<file path="src/rtl/alu_pipe.sv">
// rtl/alu_pipe.sv - handshaked ALU/comparator with single-entry result register and iterative multiplier
// One op in flight: ADD/SUB/AND finish on the accept edge, MUL runs a shift-add engine for WIDTH cycles.
module alu_pipe #(
    parameter int WIDTH      = 8,
    parameter bit SIGNED_CMP = 1'b0
) (
    input  logic             clk,
    input  logic             rst_n,
    input  logic             in_valid,
    output logic             in_ready,
    input  logic [1:0]       op,
    input  logic [WIDTH-1:0] a,
    input  logic [WIDTH-1:0] b,
    output logic             out_valid,
    input  logic             out_ready,
    output logic [WIDTH-1:0] y,
    output logic             parity,
    output logic             overflow,
    output logic             greater,
    output logic             less,
    output logic             is_eq
);
    localparam int CW  = $clog2(WIDTH) + 1;
    localparam int MSB = WIDTH - 1;
    localparam logic [1:0] OP_ADD = 2'b00;
    localparam logic [1:0] OP_SUB = 2'b01;
    localparam logic [1:0] OP_MUL = 2'b11;

    typedef enum logic [1:0] {S_IDLE = 2'd0, S_MUL = 2'd1, S_FULL = 2'd2} state_t;

    state_t             state_q, state_d;
    logic [WIDTH-1:0]   y_q, mplier_q;
    logic [2*WIDTH-1:0] acc_q, mcand_q, acc_step;
    logic [CW-1:0]      cnt_q;
    logic               ov_q, par_q, gt_q, lt_q, eq_q;
    logic [2:0]         cmp_pend_q;
    logic               accept, mul_done;
    logic [WIDTH-1:0]   sum, diff, alu_y;
    logic               alu_ov, gt_c, lt_c, eq_c;

    assign in_ready = (state_q == S_IDLE) || ((state_q == S_FULL) && out_ready);
    assign accept   = in_valid && in_ready;
    assign mul_done = (state_q == S_MUL) && (cnt_q == CW'(WIDTH - 1));
    assign acc_step = acc_q + (mplier_q[0] ? mcand_q : '0);

    always_comb begin
        sum    = a + b;
        diff   = a - b;
        alu_y  = a & b;
        alu_ov = 1'b0;
        case (op)
            OP_ADD: begin
                alu_y  = sum;
                alu_ov = (a[MSB] == b[MSB]) && (sum[MSB] != a[MSB]);
            end
            OP_SUB: begin
                alu_y  = diff;
                alu_ov = (a[MSB] != b[MSB]) && (diff[MSB] != a[MSB]);
            end
            default: ;
        endcase
        if (SIGNED_CMP) begin
            gt_c = $signed(a) > $signed(b);
            lt_c = $signed(a) < $signed(b);
        end else begin
            gt_c = a > b;
            lt_c = a < b;
        end
        eq_c = (a == b);
    end

    // A FULL accept retires the old result and loads the new op on the same edge.
    always_comb begin
        state_d = state_q;
        case (state_q)
            S_IDLE, S_FULL: begin
                if (accept) begin
                    state_d = (op == OP_MUL) ? S_MUL : S_FULL;
                end else if ((state_q == S_FULL) && out_ready) begin
                    state_d = S_IDLE;
                end
            end
            S_MUL: begin
                if (mul_done) begin
                    state_d = S_FULL;
                end
            end
            default: state_d = S_IDLE;
        endcase
    end

    always_ff @(posedge clk or negedge rst_n) begin
        if (!rst_n) begin
            state_q <= S_IDLE;
        end else begin
            state_q <= state_d;
        end
    end

    // Compare flags of a MUL are parked until the product lands, so all outputs update together.
    always_ff @(posedge clk or negedge rst_n) begin
        if (!rst_n) begin
            y_q        <= '0;
            ov_q       <= 1'b0;
            par_q      <= 1'b0;
            gt_q       <= 1'b0;
            lt_q       <= 1'b0;
            eq_q       <= 1'b0;
            cmp_pend_q <= '0;
            acc_q      <= '0;
            mcand_q    <= '0;
            mplier_q   <= '0;
            cnt_q      <= '0;
        end else if (accept) begin
            if (op == OP_MUL) begin
                cmp_pend_q <= {gt_c, lt_c, eq_c};
                acc_q      <= '0;
                mcand_q    <= {{WIDTH{1'b0}}, a};
                mplier_q   <= b;
                cnt_q      <= '0;
            end else begin
                y_q   <= alu_y;
                ov_q  <= alu_ov;
                par_q <= ^alu_y;
                gt_q  <= gt_c;
                lt_q  <= lt_c;
                eq_q  <= eq_c;
            end
        end else if (state_q == S_MUL) begin
            acc_q    <= acc_step;
            mcand_q  <= mcand_q << 1;
            mplier_q <= mplier_q >> 1;
            cnt_q    <= cnt_q + CW'(1);
            if (mul_done) begin
                y_q   <= acc_step[WIDTH-1:0];
                ov_q  <= |acc_step[2*WIDTH-1:WIDTH];
                par_q <= ^acc_step[WIDTH-1:0];
                {gt_q, lt_q, eq_q} <= cmp_pend_q;
            end
        end
    end

    assign out_valid = (state_q == S_FULL);
    assign y         = y_q;
    assign parity    = par_q;
    assign overflow  = ov_q;
    assign greater   = gt_q;
    assign less      = lt_q;
    assign is_eq     = eq_q;
endmodule
</file>
<file path="config.mk">
export PLATFORM = asap7
export DESIGN_NAME = alu_pipe
export DESIGN_NICKNAME = d
export VERILOG_FILES = /design/src/rtl/alu_pipe.sv
export SDC_FILE = /design/constraint.sdc
export NUM_CORES = 1
export LEC_CHECK = 0
export BUFFER_PORTS_ARGS = -buffer_cell BUFx4_ASAP7_75t_R
export CAP_MARGIN = 30
export CORE_MARGIN = 1.2
export CORE_UTILIZATION = 40
export CORNER = TC
export CTS_BUF_LIST = BUFx4_ASAP7_75t_R
export DETAILED_ROUTE_END_ITERATION = 12
export PLACE_DENSITY = 0.54
export SYNTH_ARGS = -nofsm -noshare
export SYNTH_HDL_FRONTEND = slang
export SYNTH_SLANG_ARGS = --single-unit
</file>
<file path="constraint.sdc">
# times in ps, capacitances in fF
create_clock -name clk -period 1580 [get_ports clk]
set_input_delay 237 -clock clk [delete_from_list [all_inputs] [get_ports clk]]
set_output_delay 237 -clock clk [all_outputs]
set_load 5 [all_outputs]
</file>
<file path="asap7_excerpts/config.mk">
# Excerpt of asap7/config.mk
# A value set with ?= is a default, which the design's own settings replace.
export DONT_USE_CELLS          = *x1p*_ASAP7* *xp*_ASAP7*
export DONT_USE_CELLS          += SDF* ICG*
export IO_PLACER_H             ?= M4
export IO_PLACER_V             ?= M5
export MIN_ROUTING_LAYER       ?= M2
export MIN_CLK_ROUTING_LAYER   ?= M4
export MAX_ROUTING_LAYER       ?= M7
</file>
<file path="asap7_excerpts/tech.lef">
# Excerpt of asap7/lef/asap7_tech_1x_201209.lef
LAYER M2
  TYPE ROUTING ;
  DIRECTION HORIZONTAL ;
  WIDTH 0.018 ;
  PITCH 0.045 0.036 ;
END M2
LAYER M3
  TYPE ROUTING ;
  DIRECTION VERTICAL ;
  PITCH 0.036 ;
  WIDTH 0.018 ;
END M3
LAYER M4
  TYPE ROUTING ;
  DIRECTION HORIZONTAL ;
  PITCH 0.048 ;
  WIDTH 0.024 ;
END M4
LAYER M5
  TYPE ROUTING ;
  DIRECTION VERTICAL ;
  PITCH 0.048 ;
  WIDTH 0.024 ;
END M5
LAYER M6
  TYPE ROUTING ;
  DIRECTION HORIZONTAL ;
  PITCH 0.064 ;
  WIDTH 0.032 ;
END M6
LAYER M7
  TYPE ROUTING ;
  DIRECTION VERTICAL ;
  PITCH 0.064 ;
  WIDTH 0.032 ;
  TYPE ROUTING ;
  DIRECTION VERTICAL ;
END M7
# Excerpt of asap7/lef/asap7sc7p5t_28_R_1x_220121a.lef
SITE asap7sc7p5t
  CLASS CORE ;
  SIZE 0.054 BY 0.270 ;
END asap7sc7p5t
</file>
<file path="asap7_excerpts/setRC.tcl">
# Excerpt of asap7/setRC.tcl
# kohm/um and fF/um, for estimates until the routed wires are extracted.
set_layer_rc -layer M2 -resistance 4.62311E-02 -capacitance 1.84542E-01
set_layer_rc -layer M3 -resistance 3.63251E-02 -capacitance 1.53955E-01
set_layer_rc -layer M4 -resistance 2.03083E-02 -capacitance 1.89434E-01
set_layer_rc -layer M5 -resistance 1.93005E-02 -capacitance 1.71593E-01
set_layer_rc -layer M6 -resistance 1.18619E-02 -capacitance 1.76146E-01
set_layer_rc -layer M7 -resistance 1.25311E-02 -capacitance 1.47030E-01
set_wire_rc -signal -resistance 3.23151E-02 -capacitance 1.73323E-01
set_wire_rc -clock -resistance 5.13971E-02 -capacitance 1.44549E-01
</file>
<file path="asap7_excerpts/cells.lib">
/* Excerpt of the cell library that the flow read, with its values unchanged. Cells: for some kinds
   of gate, the type with the most instances after synthesis of the first run. Some cells of the
   worst setup path after synthesis of the first run are included. Some of that path's arcs have
   their delay table, in full. Where several tables fit an arc's edges, the slowest sets its delay;
   tables that set no delay on this path are left out. Further tables are examples, with their first
   few index points only. All files have the units and conditions of the first. Everything else is
   left out. */
/* asap7/lib/NLDM/asap7sc7p5t_AO_RVT_TT_nldm_211120.lib.gz */
library (asap7sc7p5t_AO_RVT_TT_nldm_211120) {
  delay_model : table_lookup;
  capacitive_load_unit (1,ff);
  leakage_power_unit : "1pW";
  time_unit : "1ps";
  voltage_unit : "1V";
  nom_temperature : 25;
  nom_voltage : 0.7;
  operating_conditions (PVT_0P7V_25C) {
    process : 1;
    temperature : 25;
    voltage : 0.7;
  }
  lu_table_template (delay_template_7x7_x1) {
    variable_1 : input_net_transition;
    variable_2 : total_output_net_capacitance;
  }
  power_lut_template (power_template_7x7_x1) {
    variable_1 : input_transition_time;
    variable_2 : total_output_net_capacitance;
  }
  cell (AO21x1_ASAP7_75t_R) {
    area : 0.08748;
    leakage_power () {
      value : 121.333;
    }
    pin (Y) {
      direction : output;
      function : "(A1 * A2) + (B)";
      max_capacitance : 46.08;
      timing () {
        related_pin : "B";
        timing_sense : positive_unate;
        timing_type : combinational;
        when : "(!A1 * A2)";
        cell_fall (delay_template_7x7_x1) {
          index_1 ("5, 10, 20, 40, 80, 160, 320");
          index_2 ("0.72, 1.44, 2.88, 5.76, 11.52, 23.04, 46.08");
          values ( \
            "20.81, 23.8612, 29.1279, 38.7999, 57.5879, 94.9455, 169.559", \
            "22.0584, 25.1099, 30.3734, 40.0511, 58.8442, 96.2096, 170.819", \
            "24.6174, 27.6486, 32.9208, 42.6057, 61.4042, 98.7667, 173.379", \
            "28.9417, 32.0751, 37.433, 47.1668, 65.987, 103.329, 177.942", \
            "35.149, 38.4277, 43.9538, 53.8348, 72.8262, 110.203, 184.794", \
            "44.1108, 47.6239, 53.3742, 63.4855, 82.4563, 120.003, 194.66", \
            "57.3373, 61.3034, 67.5283, 77.9373, 96.9572, 134.506, 209.271" \
          );
        }
      }
      internal_power () {
        related_pin : "B";
        when : "(!A1 * !A2)";
        rise_power (power_template_7x7_x1) {
          index_1 ("5, 10, 20");
          index_2 ("0.72, 1.44, 2.88");
          values ( \
            "0.101072, 0.105126, 0.108445", \
            "0.096912, 0.100737, 0.104178", \
            "0.092836, 0.0960597, 0.100402" \
          );
        }
      }
    }
    pin (A1) {
      direction : input;
      capacitance : 0.556025;
    }
    pin (A2) {
      direction : input;
      capacitance : 0.57002;
    }
    pin (B) {
      direction : input;
      capacitance : 0.570737;
    }
  }
}
/* asap7/lib/NLDM/asap7sc7p5t_INVBUF_RVT_TT_nldm_220122.lib.gz */
library (asap7sc7p5t_INVBUF_RVT_TT_nldm_211120) {
  cell (INVx1_ASAP7_75t_R) {
    area : 0.04374;
    leakage_power () {
      value : 51.1588;
    }
    pin (Y) {
      direction : output;
      function : "!A";
      max_capacitance : 46.08;
    }
    pin (A) {
      direction : input;
      capacitance : 0.619928;
    }
  }
}
/* asap7/lib/NLDM/asap7sc7p5t_SEQ_RVT_TT_nldm_220123.lib */
library (asap7sc7p5t_SEQ_RVT_TT_nldm_220123) {
  power_lut_template (passive_power_template_7x1) {
    variable_1 : input_transition_time;
  }
  cell (DFFASRHQNx1_ASAP7_75t_R) {
    area : 0.37908;
    leakage_power () {
      value : 288.555;
    }
    pin (QN) {
      direction : output;
      function : "IQN";
      max_capacitance : 46.08;
    }
    pin (CLK) {
      direction : input;
      capacitance : 0.462899;
      internal_power () {
        when : "(!D * !RESETN * !SETN * !QN)";
        rise_power (passive_power_template_7x1) {
          index_1 ("5, 10, 20");
          values ( \
            "0.267014, 0.264108, 0.259228" \
          );
        }
      }
    }
    pin (D) {
      direction : input;
      capacitance : 0.561679;
    }
    pin (RESETN) {
      direction : input;
      capacitance : 0.73979;
    }
    pin (SETN) {
      direction : input;
      capacitance : 1.07945;
    }
    ff (IQN,IQNN) {
      clear : "!SETN";
      clocked_on : "CLK";
      next_state : "!D";
      preset : "!RESETN";
    }
  }
}
/* asap7/lib/NLDM/asap7sc7p5t_SIMPLE_RVT_TT_nldm_211120.lib.gz */
library (asap7sc7p5t_SIMPLE_RVT_TT_nldm_211120) {
  lu_table_template (delay_template_7x7_x1) {
    variable_1 : input_net_transition;
    variable_2 : total_output_net_capacitance;
  }
  cell (XNOR2x2_ASAP7_75t_R) {
    area : 0.16038;
    pin (Y) {
      direction : output;
      function : "(A * B) + (!A * !B)";
      max_capacitance : 92.16;
      timing () {
        related_pin : "B";
        timing_sense : negative_unate;
        timing_type : combinational;
        when : "!A";
        cell_rise (delay_template_7x7_x1) {
          index_1 ("5, 10, 20, 40, 80, 160, 320");
          index_2 ("1.44, 2.88, 5.76, 11.52, 23.04, 46.08, 92.16");
          values ( \
            "28.2009, 31.5034, 37.5101, 49.0756, 71.9245, 117.524, 208.631", \
            "29.7374, 33.0178, 39.0257, 50.5758, 73.4686, 119.048, 210.176", \
            "32.7222, 36.0274, 42.0367, 53.5888, 76.4557, 122.054, 213.177", \
            "37.669, 40.9712, 46.978, 58.5278, 81.3783, 126.973, 218.096", \
            "44.5061, 47.8157, 53.7842, 65.2982, 88.2336, 133.836, 224.96", \
            "53.7529, 57.0743, 63.1054, 74.6642, 97.5038, 143.118, 234.351", \
            "66.361, 69.7337, 75.8047, 87.4162, 110.3, 156.066, 247.003" \
          );
        }
      }
    }
    pin (A) {
      direction : input;
      capacitance : 0.972655;
    }
    pin (B) {
      direction : input;
      capacitance : 0.940348;
    }
  }
}
</file>
; ---- Word level (Yosys, flattened, before mapping)
; Cells that the tools add are included.
; W data, S select, Z words.
[op_classes]
add_sub_neg = 4
n_lt_le_gt_ge = 2
n_eq_ne = 14
mux = 44
bitwise_logic = 1
reduce_logical = 18
[op_table]
columns = cell, count
row1 = $mux W16, 7
row2 = $mux W8, 7
row3 = $mux W1, 20
row4 = $add A16 B16 Y16, 1
row5 = $pmux W8 S2, 1
row6 = $reduce_xor A8 Y1, 2
row7 = $mux W4, 3
row8 = $add A8 B8 Y8, 1
row9 = $and A8 B8 Y8, 1
row10 = $eq A8 B8 Y1, 1
row11 = $gt A8 B8 Y1, 1
row12 = $lt A8 B8 Y1, 1
row13 = $mux W2, 4
row14 = $reduce_or A8 Y1, 1
row15 = $sub A8 B8 Y8, 1
row16 = $reduce_and A2 Y1, 3
row17 = $logic_and A1 B1 Y1, 5
row18 = $add A4 B1 Y4 const B, 1
row19 = $eq A2 B1 Y1 const B, 2
row20 = $eq A2 B2 Y1 const B, 2
row21 = $eq A4 B3 Y1 const B, 1
row22 = $logic_not A2 Y1, 2
row23 = $ne A2 B2 Y1 const B, 2
row24 = $pmux W2 S2, 1
row25 = other kinds (9), 12
[word_totals]
ff_bits = 62
input_bits = 22
out_inout_bits = 15
word_cells = 95

; ---- Depth between registers and ports, before layout
; Gate-level depths: netlist of the first run.
[depth]
word_depth = 6
depth_mapped = 16

; ---- Worst setup path before layout of the first run
; Ideal clock, no wire load.
[synth_path]
kind = in2reg
startpoint = input port b[0]
endpoint = register par_q, in the netlist parity
setup_ps = 27.0
arrival_time_ps = 586.5
setup_slack_ps = 966.4
cell_stages = 13
path_cell_list = BUFx3 -> AND2x2 -> FAx1 -> NOR2x1 -> AO21x1 -> AO21x1 -> XNOR2x2 -> XNOR2x2 -> XNOR2x2 -> XNOR2x2 -> AO21x1 -> AO32x1 -> AOI221x1
[synth_via]
elab_chain_cells = 5
[synth_lines]
columns = item, line
row1 = "start, declared", 13  ; input logic [WIDTH-1:0] b,
row2 = "$sub A8 B8 Y8, or another cell as far along", 48  ; diff = a - b;
row3 = $pmux W8 S2 *, 51  ; case (op)
row4 = $reduce_xor A8 Y1 *, 124  ; par_q <= ^alu_y;
row5 = $mux W1 *, 115  ; if (op == OP_MUL) begin
row6 = $mux W1 *, 114  ; end else if (accept) begin
row7 = "end signal, assigned", 124
row8 = "end signal, assigned", 137  ; par_q <= ^acc_step[WIDTH-1:0];
row9 = "end, declared", 35  ; logic ov_q, par_q, gt_q, lt_q, eq_q;
; Mark *: on every way between the ends. The rest lies on a longest branch, timed or not. The select of a mux whose other input is x is not followed.
; A chain may end at the register's enable or synchronous reset.

; ---- Final worst setup path of the first run
[layout_path]
startpoint = register mplier_q[0]
endpoint = register par_q, in the netlist parity
[layout_via]
elab_chain_cells = 6
[layout_lines]
columns = item, line
row1 = "start, declared", 32  ; logic [WIDTH-1:0] y_q, mplier_q;
row2 = "start signal, assigned", 132  ; mplier_q <= mplier_q >> 1;
row3 = $mux W16, 44  ; assign acc_step = acc_q + (mplier_q[0] ? mcand_q : '0);
row4 = $add A16 B16 Y16, 44
row5 = $reduce_xor A8 Y1, 137
row6 = $mux W1, 134  ; if (mul_done) begin
row7 = $mux W1, 129  ; end else if (state_q == S_MUL) begin
row8 = $mux W1, 114
; No other way between the ends. The select of a mux whose other input is x is not followed.

; ---- Cells and area after synthesis of the first run, for the excerpt's cell types
[synth_cells_by_type]
columns = cell_type, count, area_um2
row1 = DFFASRHQNx1, 62, 23.503
row2 = AO21x1, 57, 4.986
row3 = INVx1, 55, 2.406
row4 = XNOR2x2, 26, 4.170
row5 = other types (43), 403, 44.367
row6 = all cells, 603, 79.432

; ---- Worst setup path after synthesis of the first run, arc by arc
; Ideal clock, no wire load.
[synth_path_start]
kind = in2reg
port_arrival_ps = 237.0
[synth_path_arcs]
columns = cell_type, arc, edge_in_out, in_slew_ps, load_fF, arc_delay_ps
row1 = BUFx3, A -> Y, fall -> fall, 0.0, 4.99, 19.9
row2 = AND2x2, A -> Y, fall -> fall, 15.8, 2.01, 25.1
row3 = FAx1, CI -> SN, fall -> rise, 11.9, 1.02, 41.7
row4 = NOR2x1, B -> Y, rise -> fall, 43.1, 0.57, 14.7
row5 = AO21x1, B -> Y, fall -> fall, 14.7, 0.57, 22.6
row6 = AO21x1, A2 -> Y, fall -> fall, 9.1, 1.96, 25.0
row7 = XNOR2x2, A -> Y, fall -> rise, 18.5, 0.94, 31.3
row8 = XNOR2x2, B -> Y, rise -> fall, 10.5, 0.84, 34.2
row9 = XNOR2x2, B -> Y, fall -> rise, 10.0, 0.94, 28.6
row10 = XNOR2x2, B -> Y, rise -> fall, 10.6, 1.82, 36.7
row11 = AO21x1, B -> Y, fall -> fall, 13.3, 1.46, 26.0
row12 = AO32x1, A1 -> Y, fall -> fall, 14.6, 0.87, 29.7
row13 = AOI221x1, C -> Y, fall -> rise, 13.0, 0.56, 13.8
[synth_capture]
arrival_time_ps = 586.5
required_ps = 1553.0
setup_slack_ps = 966.4

==> results of run 1 <==
-- layer usage --
layer	up-vias	GRT usage (%)
M4	32	1.926
M1	2201	-
M2	3403	18.28
M5	0	1.594
M7	-	0
M3	231	17.28
M6	0	0
-- state kept, by name, summed over array words and instances, names as in the netlist --
signal and cells:
parity 1, is_eq 1, greater 1, mcand_q 16, y 8, mplier_q 8
acc_q 16, less 1, state_q 2, cmp_pend_q 3, cnt_q 4, overflow 1
-- worst max-delay path, cell delays in order, from the launching register on --
cell and delay [ps]:
DFFASRHQNx1 134, BUFx3 72, NOR3x2 36, FAx1 114, OR3x1 56, NAND3x1 23
AND3x1 35, NOR3x1 21, OR4x1 44, AND3x1 20, OR2x2 22, AO32x1 30
AOI221x1 15
-- layout make-up --
type	count	area (um^2)
multi-input combinational	445	49.83
tap	102	2.974
clock inverter	4	0.2770
inverter	55	2.406
timing repair buffer	37	3.762
clock buffer	12	1.225
fill	1044	106.6
sequential	62	23.50
tie	62	2.712
-- power breakdown --
part,switching (uW),internal [uW]
Sequential,30.9,72.9
Clock,17.5,14.4
Combinational,113,113
Total,162,200
-- through the flow --
stage	hold WS (ps)	total power, uW	setup slack, ps	cell area, um^2	instances
3_3_place_gp	57.22	329.6	881.3	85.19	763
4_1_cts	57.86	363.6	934.8	86.69	779
6_report	57.38	361.5	927.5	86.69	779
5_1_grt	59.37	377.4	908.7	86.69	779
3_5_place_dp	58.32	331.8	875.9	85.19	763
2_1_floorplan	55.05	305.6	966.4	82.10	664
-- cells by family (layout without fill, tap and decap cells) --
family	Yosys count	after routing	share of synthesized area [%]
compound gates	210	210	30.75
xor+xnor	39	39	7.930
fa+ha+maj	15	15	2.753
buf+inv	95	108	7.617
flops	62	62	29.59
other cells	1	62	0.05507
simple gates	181	181	21.31
-- worst paths after layout --
path | to | cells past startpoint | slack (ps)
max reg2reg | parity | 12 | 927
min in group asynchronous | acc_q[3] | 1 | 200
min reg2reg | y[3] | 1 | 57
min | y[3] | 1 | 57
max | parity | 12 | 927
max in group asynchronous | cmp_pend_q[0] | 1 | 1336
-- cells in the mapped netlist, drive strengths merged, types with 3 or more instances --
master / number
XNOR2: 29
XOR2: 10
NAND3: 4
OR2: 33
AOI211: 3
INV: 55
AO21: 58
OAI21: 21
OR3: 28
OR5: 3
OA211: 35
AND3: 20
AO32: 8
AND2: 21
NOR3: 4
AOI21: 28
DFFASRHQN: 62
OAI22: 8
MAJ: 12
OA22: 4
OA31: 3
BUF: 40
AO221: 11
NOR2: 20
FA: 3
OA21: 22
NAND2: 36
OR4: 8
-- cells in the final DEF (no fill, tap or decap), types with 3 or more instances in the layout --
cell type and count:
AOI211x1 3, NOR2x1 20, AND3x1 20, OA21x2 22
FAx1 3, BUFx4 48, OA22x2 4, NOR3x1 3
OA31x2 3, OR5x1 3, MAJx2 12, INVx3 3
XNOR2x2 26, AOI21x1 28, AND2x2 20, OR2x2 32
XOR2x2 10, OAI21x1 21, OA211x2 35, TIEHIx1 62
NAND2x1 36, AO21x1 57, DFFASRHQNx1 62, OR3x1 28
INVx1 55, NAND3x1 4, OR4x1 8, AO32x1 8
XNOR2x1 3, OAI22x1 8, AO221x1 10
==> flow_summary.yaml, run 1 <==
logic_synthesis:
  synth_seq_cells: 62
  yosys_warnings: 1
  ys_seq_area_share_pct: 29.59
  synthFlopType: "DFFASRHQNx1"
  synth.cell_area_um2: 79.43
  synth_area_leaders: "DFFASRHQNx1 30%, AO21x1 6.3%, XNOR2x2 5.2%, OA211x2 5.1%, AOI21x1 4.1%"
  synthArstFlopShare_pct: 100.0
  syn_inst: 603
  yosysTopAreaCell: "DFFASRHQNx1"
  syn_avg_cell_area_um2: 0.1317
  synth_cell_types: 47
  synth_top_area_share_pct: 29.59
status:
  outcome: "complete, no violations"
sta:
  setup_viol: 0
  max_freq_mhz: 1533
  rsz0062_at_grt: "false"
  maxSlewViolCount: 0
  fin_crit_ps: 652.5
  worst_clock_skew_ps: 4.783
  relSlewSlack_pct: 23.96
  worst_pin_slew_ps: 243.3
  fin_tns_setup_ps: 0
  hold_viol: 0
  fin_crit_sh_pct: 41.30
route:
  drt-m2-wl_um: 701
  route.top_layer_used: "M5"
  routed_via_density: 7.531
  first_pass_iters: 4
  via_count: 5867
  drt_iter0_drc: 188
  antenna_left: 0
  dr_wl_m4_um: 106
  routedWlPerCell_um: 2.258
  route.m3.wl_um: 920
  drt-total-wl_mm: 1.759
  drc: 0
worst_setup_path:
  worst_setup_path_start_kind: "flop"
  crit_start: "mplier_q[0]"
  r2r_start: "mplier_q[0]"
  crit_required_ps: 1622
  crit_arrival_ps: 695
  critPathCaptureType: "flop"
  worstSetupPathType: "reg -> reg"
  crit_fanout: 28
placement:
  hpwl_mm: 1.316
  gp_congestion: 0.5514
  io_buffer_count: 36
hold_path:
  min_from: "y[3]"
  hold_path.class: "reg -> reg"
clock_network:
  clock-sinks: 62
  htreeDepth: 3
  post_cts_resized: 0
  clk_latency_ps: 63
  hold_buffers: 0
  path_clk_slew_ps: 23
  cts_tree: "built"
  numCtsBuffers: 9
  cts_max_path_buffers: 2
  cts_setup_buffers: 0
  cts_root_buffer: "BUFx4"
global_routing:
  grt_pass1_vias: 5446
  overflow: 0
  grt_pass1_wl_mm: 2.786
  grt_util_all_layers_pct: 8.091
  grt_max_degree: 63
power_and_ir_drop:
  peakVddDrop_v: 0.001165
  p_leak_uw: 0.06006
  powerDensity_nw_per_um2: 4170
floorplan:
  num_rows: 51
  io_pins: 37
  fp.dieW_um: 16.49
  fp.dieH_um: 16.49
  die-area_um2: 272.0
  start_util_pct: 41.09
  core-area_um2: 193.3
cells_and_area:
  drive_above_1_share_pct: 33.97
  fin_nets: 697
  syn_to_final_growth_pct: 9.141
  antenna_cells: 0
  final_core_util_pct: 44.84
flow_run:
  drv_cap: 0
Note: power is estimated with default switching activity, not from simulation.
==> inputs of run 2 (changes only) <==
Clock period 1580 ps to 650 ps, I/O delays scaled along.
==> run 2 against run 1 <==
Sequential power up 140%. First-iteration DRC count down 13%. Worst setup slack worse by 790 ps. Clock skew down 0.45 ps. Largest power group unchanged. Core utilization up 0.18 points. Non-clock buffer count up 4. Combinational power up 140%. Via count up 0.78%. Maximum frequency up 27%.
==> flow_summary.yaml, run 2 (same netlist as run 1, synthesis figures left out) <==
global_routing:
  grt_pass1_vias: 5440
  grt_max_degree: 63
  grt_pass1_wl_mm: 2.804
  overflow: 0
  grt_util_all_layers_pct: 8.162
floorplan:
  core-area_um2: 193.3
  fp.dieH_um: 16.49
  num_rows: 51
  die-area_um2: 272.0
  fp.dieW_um: 16.49
  io_pins: 37
  start_util_pct: 41.09
placement:
  preCtsSetupSlack_ps: 139.2
  io_buffer_count: 36
  hpwl_mm: 1.331
  gp_congestion: 0.5822
clock_network:
  cts_setup_buffers: 0
  hold_buffers: 0
  post_cts_resized: 0
  numCtsBuffers: 9
  clk_latency_ps: 63
  path_clk_slew_ps: 22
  clock-sinks: 62
  cts_tree: "built"
  htreeDepth: 3
  cts_root_buffer: "BUFx4"
  cts_max_path_buffers: 2
power_and_ir_drop:
  peakVddDrop_v: 0.002764
  p_comb_share_pct: 62.8
  p_leak_uw: 0.06062
  swShare_pct: 44.59
  clkPwrFrac_pct: 9.0
  p_seq_share_pct: 28.2
  internal_power_uw: 487.1
  switchingPower_uw: 392.1
  powerDensity_nw_per_um2: 10100
sta:
  worst_pin_slew_ps: 246.9
  relSlewSlack_pct: 22.83
  setup_ws_ps: 137.4
  hold_viol: 0
  rsz0062_at_grt: "false"
  holdWs_ps: 57.18
  fin_tns_setup_ps: 0
  max_freq_mhz: 1951
  setup_viol: 0
  fin_crit_ps: 512.6
  maxSlewViolCount: 0
  worst_clock_skew_ps: 4.338
  fin_crit_sh_pct: 78.87
cells_and_area:
  fill_cells: 1023
  drive_above_1_share_pct: 34.36
  syn_to_final_growth_pct: 9.581
  final_cell_mix: "62 x DFFASRHQNx1, 62 x TIEHIx1, 57 x AO21x1, 55 x INVx1, 48 x BUFx4"
  fin_nets: 701
  reg_top3: "acc_q x16, mcand_q x16"
  antenna_cells: 0
route:
  drc: 0
  via_count: 5913
  first_pass_iters: 4
  drt_iter0_drc: 163
  antenna_left: 0
  routedWlPerCell_um: 2.300
  drt-total-wl_mm: 1.801
  routed_via_density: 7.552
hold_path:
  min_from: "mplier_q[2]"
  min_to: "mplier_q[2]"
  hold_path.class: "reg -> reg"
  hold_depth: 1
worst_setup_path:
  reg2reg_depth: 12
  r2r_end: "overflow"
  reg2reg_slack_ps: 137
  worstSetupPathType: "reg -> reg"
  crit_required_ps: 708
  r2r_start: "mplier_q[0]"
  critPathCaptureType: "flop"
  worst_setup_path_start_kind: "flop"
  crit_fanout: 5
  crit_arrival_ps: 570
status:
  outcome: "complete, no violations"
flow_run:
  drv_cap: 0
run 2: cell count changes in the layout (fill, tap and decap cells not counted):
cell / before / now
INVx4: 0 / 1
BUFx3: 1 / 5
INVx2: 1 / 2
INVx3: 3 / 1
run 2: metrics by stage:
stage,power (uW),utilization (%),instances,cell area [um^2]
global placement,800.6,44.25,767,85.54
detailed placement,805.1,44.25,767,85.54
floorplan,742.7,-,664,82.10
global route,917.7,45.02,783,87.04
CTS,884.1,45.02,783,87.04
finish,879.2,45.02,783,87.04
run 2: layout make-up:
| class | instances | area, um^2 | area share (%) |
|---|---|---|---|
| well taps | 102 | 2.974 | 3.417 |
| clock inverters | 4 | 0.2770 | 0.3183 |
| inverters | 55 | 2.406 | 2.764 |
| multi-input cells | 445 | 49.83 | 57.25 |
| clock buffers | 12 | 1.225 | 1.407 |
| repair buffers | 41 | 4.112 | 4.724 |
| tie cells | 62 | 2.712 | 3.116 |
| flip-flops and latches | 62 | 23.50 | 27.00 |
run 2: power by group through the flow:
stage / clock network, uW / registers [uW] / logic, uW
finish: 79.3 / 248 / 552
global route: 84.5 / 254 / 580
CTS: 80.6 / 248 / 555
detailed placement: 0 / 251 / 554
global placement: 0 / 250 / 551
floorplan: 0 / 227 / 516
run 2: worst max path at each step:
stage | endpoint | start | cells past startpoint | slack, ps
final | overflow | mplier_q[0] | 12 | 137
after global routing | parity | mplier_q[0] | 11 | 123
after CTS | overflow | mplier_q[0] | 11 | 138
after detailed placement | overflow | mplier_q[0] | 11 | 139
after global placement | overflow | mplier_q[0] | 11 | 146
after floorplan | overflow | mplier_q[0] | 16 | 92
run 2: layer usage:
layer | track usage [%] | vias to the layer above | share of wire, % | wire, um
M1 | - | 2210 | - | -
M2 | 18.38 | 3426 | 39 | 711
M3 | 17.39 | 250 | 52 | 943
M4 | 1.999 | 27 | 6.4 | 116
M5 | 1.654 | 0 | 1.6 | 29
M6 | 0 | 0 | 0 | 0
M7 | 0 | - | 0 | 0
run 2: worst max-delay path: stages (launching register included):
cell         delay [ps]
DFFASRHQNx1          89
NOR3x2               28
FAx1                 41
OA21x2               37
OR3x1                31
AO33x2               51
AO221x1              37
OR2x2                27
OA211x2              32
XOR2x2               38
NAND2x1              10
OR5x1                46
OA211x2              38
==> inputs of run 3 (changes only) <==
Clock period 650 ps to 540 ps, I/O delays scaled along.
==> run 3 against run 2 <==
First-iteration DRC count rose by 26%. Combinational power rose by 21%. Critical path type unchanged. Clock power rose by 11%. Critical path depth decreased by 1. Clock-buffer cell count is 2 lower. Clock skew down 0.25 ps. Sequential cell count is the same.
==> flow_summary.yaml, run 3 (same netlist as run 1, synthesis figures left out) <==
worst_setup_path:
  crit_fanout: 43
  crit_required_ps: 597
  crit_arrival_ps: 572
  worstSetupPathType: "reg -> reg"
  critPathCaptureType: "flop"
  worst_setup_path_start_kind: "flop"
floorplan:
  core-area_um2: 193.3
  fp.dieH_um: 16.49
  fp.dieW_um: 16.49
  die-area_um2: 272.0
  start_util_pct: 41.09
  num_rows: 51
  io_pins: 37
route:
  routed_via_density: 7.460
  antenna_left: 0
  first_pass_iters: 4
  drt_iter0_drc: 206
  drt-total-wl_mm: 1.766
  via_count: 5841
  drc: 0
  routedWlPerCell_um: 2.255
sta:
  hold_viol: 0
  fin_tns_setup_ps: 0
  setup_viol: 0
  fin_crit_ps: 514.7
  fin_crit_sh_pct: 95.32
  setup_ws_ps: 25.27
  rsz0062_at_grt: "false"
  worst_clock_skew_ps: 4.092
  maxSlewViolCount: 0
  max_freq_mhz: 1943
  worst_pin_slew_ps: 156.0
  relSlewSlack_pct: 51.26
placement:
  io_buffer_count: 36
  gp_congestion: 0.5492
  hpwl_mm: 1.321
  dp_cells: 768
  preCtsSetupSlack_ps: 29.83
cells_and_area:
  regArea_um2: 23.50
  final_core_util_pct: 45.03
  multi_input_comb_area_um2: 49.89
  syn_to_final_growth_pct: 9.600
  fin_nets: 702
  final_cells: 783
  reg_top3: "acc_q x16, mcand_q x16"
  drive_above_1_share_pct: 34.51
  antenna_cells: 0
  final_cell_mix: "62 x DFFASRHQNx1, 62 x TIEHIx1, 57 x AO21x1, 55 x INVx1, 46 x BUFx4"
  fill_cells: 1050
clock_network:
  clock-sinks: 62
  cts_tree: "built"
  clk_latency_ps: 64
  cts_setup_buffers: 0
  path_clk_slew_ps: 23
  cts_max_path_buffers: 2
  post_cts_resized: 0
  cts_root_buffer: "BUFx4"
  hold_buffers: 0
  numCtsBuffers: 9
  htreeDepth: 3
power_and_ir_drop:
  peakVddDrop_v: 0.003662
  finalPower_uw: 1054
  p_leak_uw: 0.06064
  powerDensity_nw_per_um2: 12110
global_routing:
  grt_util_all_layers_pct: 8.059
  grt_max_degree: 63
  grt_pass1_vias: 5239
  overflow: 0
  grt_pass1_wl_mm: 2.768
hold_path:
  hold_path.class: "in -> async"
status:
  outcome: "complete, no violations"
flow_run:
  drv_cap: 0
## run 3: changes by cell type in the layout (fill, tap and decap cells not counted), sizes merged
cell,change
INV,+1
BUF,-1
## run 3: critical path, stage by stage, from the launching register on
cell and delay [ps]:
DFFASRHQNx1 92, BUFx3 67, OR2x2 41, AO221x1 32, AO33x2 47, AO221x1 36, OR2x2 27, OA211x2 32
XOR2x2 37, NAND2x1 10, OR5x1 44, OA211x2 38
## run 3: power by group
part,total [uW],switching (uW),internal (uW)
sequential,300,86.3,213
combinational,666,335,331
clock,88.3,51.9,36.4
## run 3: final timing paths
| kind | slack (ps) | start | cells after the start | endpoint |
|---|---|---|---|---|
| setup / recovery | 25 | mplier_q[0] | 11 | overflow |
| setup reg to reg | 25 | mplier_q[0] | 11 | overflow |
| min in group clk | 49 | out_ready | 3 | state_q[1] |
| hold / removal | 43 | rst_n | 1 | acc_q[10] |
| hold reg to reg | 57 | is_eq | 1 | is_eq |
| max in group asynchronous | 458 | rst_n | 1 | mcand_q[1] |
## run 3: layout make-up
class	instances	share of cell area, %
timing repair buffer	42	4.823
clock inverter	5	0.4019
multi-input combinational	445	57.31
tie	62	3.115
inverter	55	2.763
tap	102	3.417
clock buffer	10	1.172
sequential	62	27.00
## run 3: routing by layer
metal  up-vias  wire [um]  global-route usage [%]  part of all wire [%]
M7           -          0                       0                     0
M6           0          0                       0                     0
M5           0         36                   1.912                   2.0
M4          25        108                   1.664                   6.1
M3         251        892                   16.45                    51
M2        3355        728                   19.07                    41
M1        2210          -                       -                     -
## run 3: metrics by stage
step	hold slack (ps)	area (um^2)
final	43.06	87.06
after global routing	41.44	87.06
after CTS	42.89	87.06
after detailed placement	58.37	85.69
after global placement	57.83	85.69
after floorplan	55.05	82.22
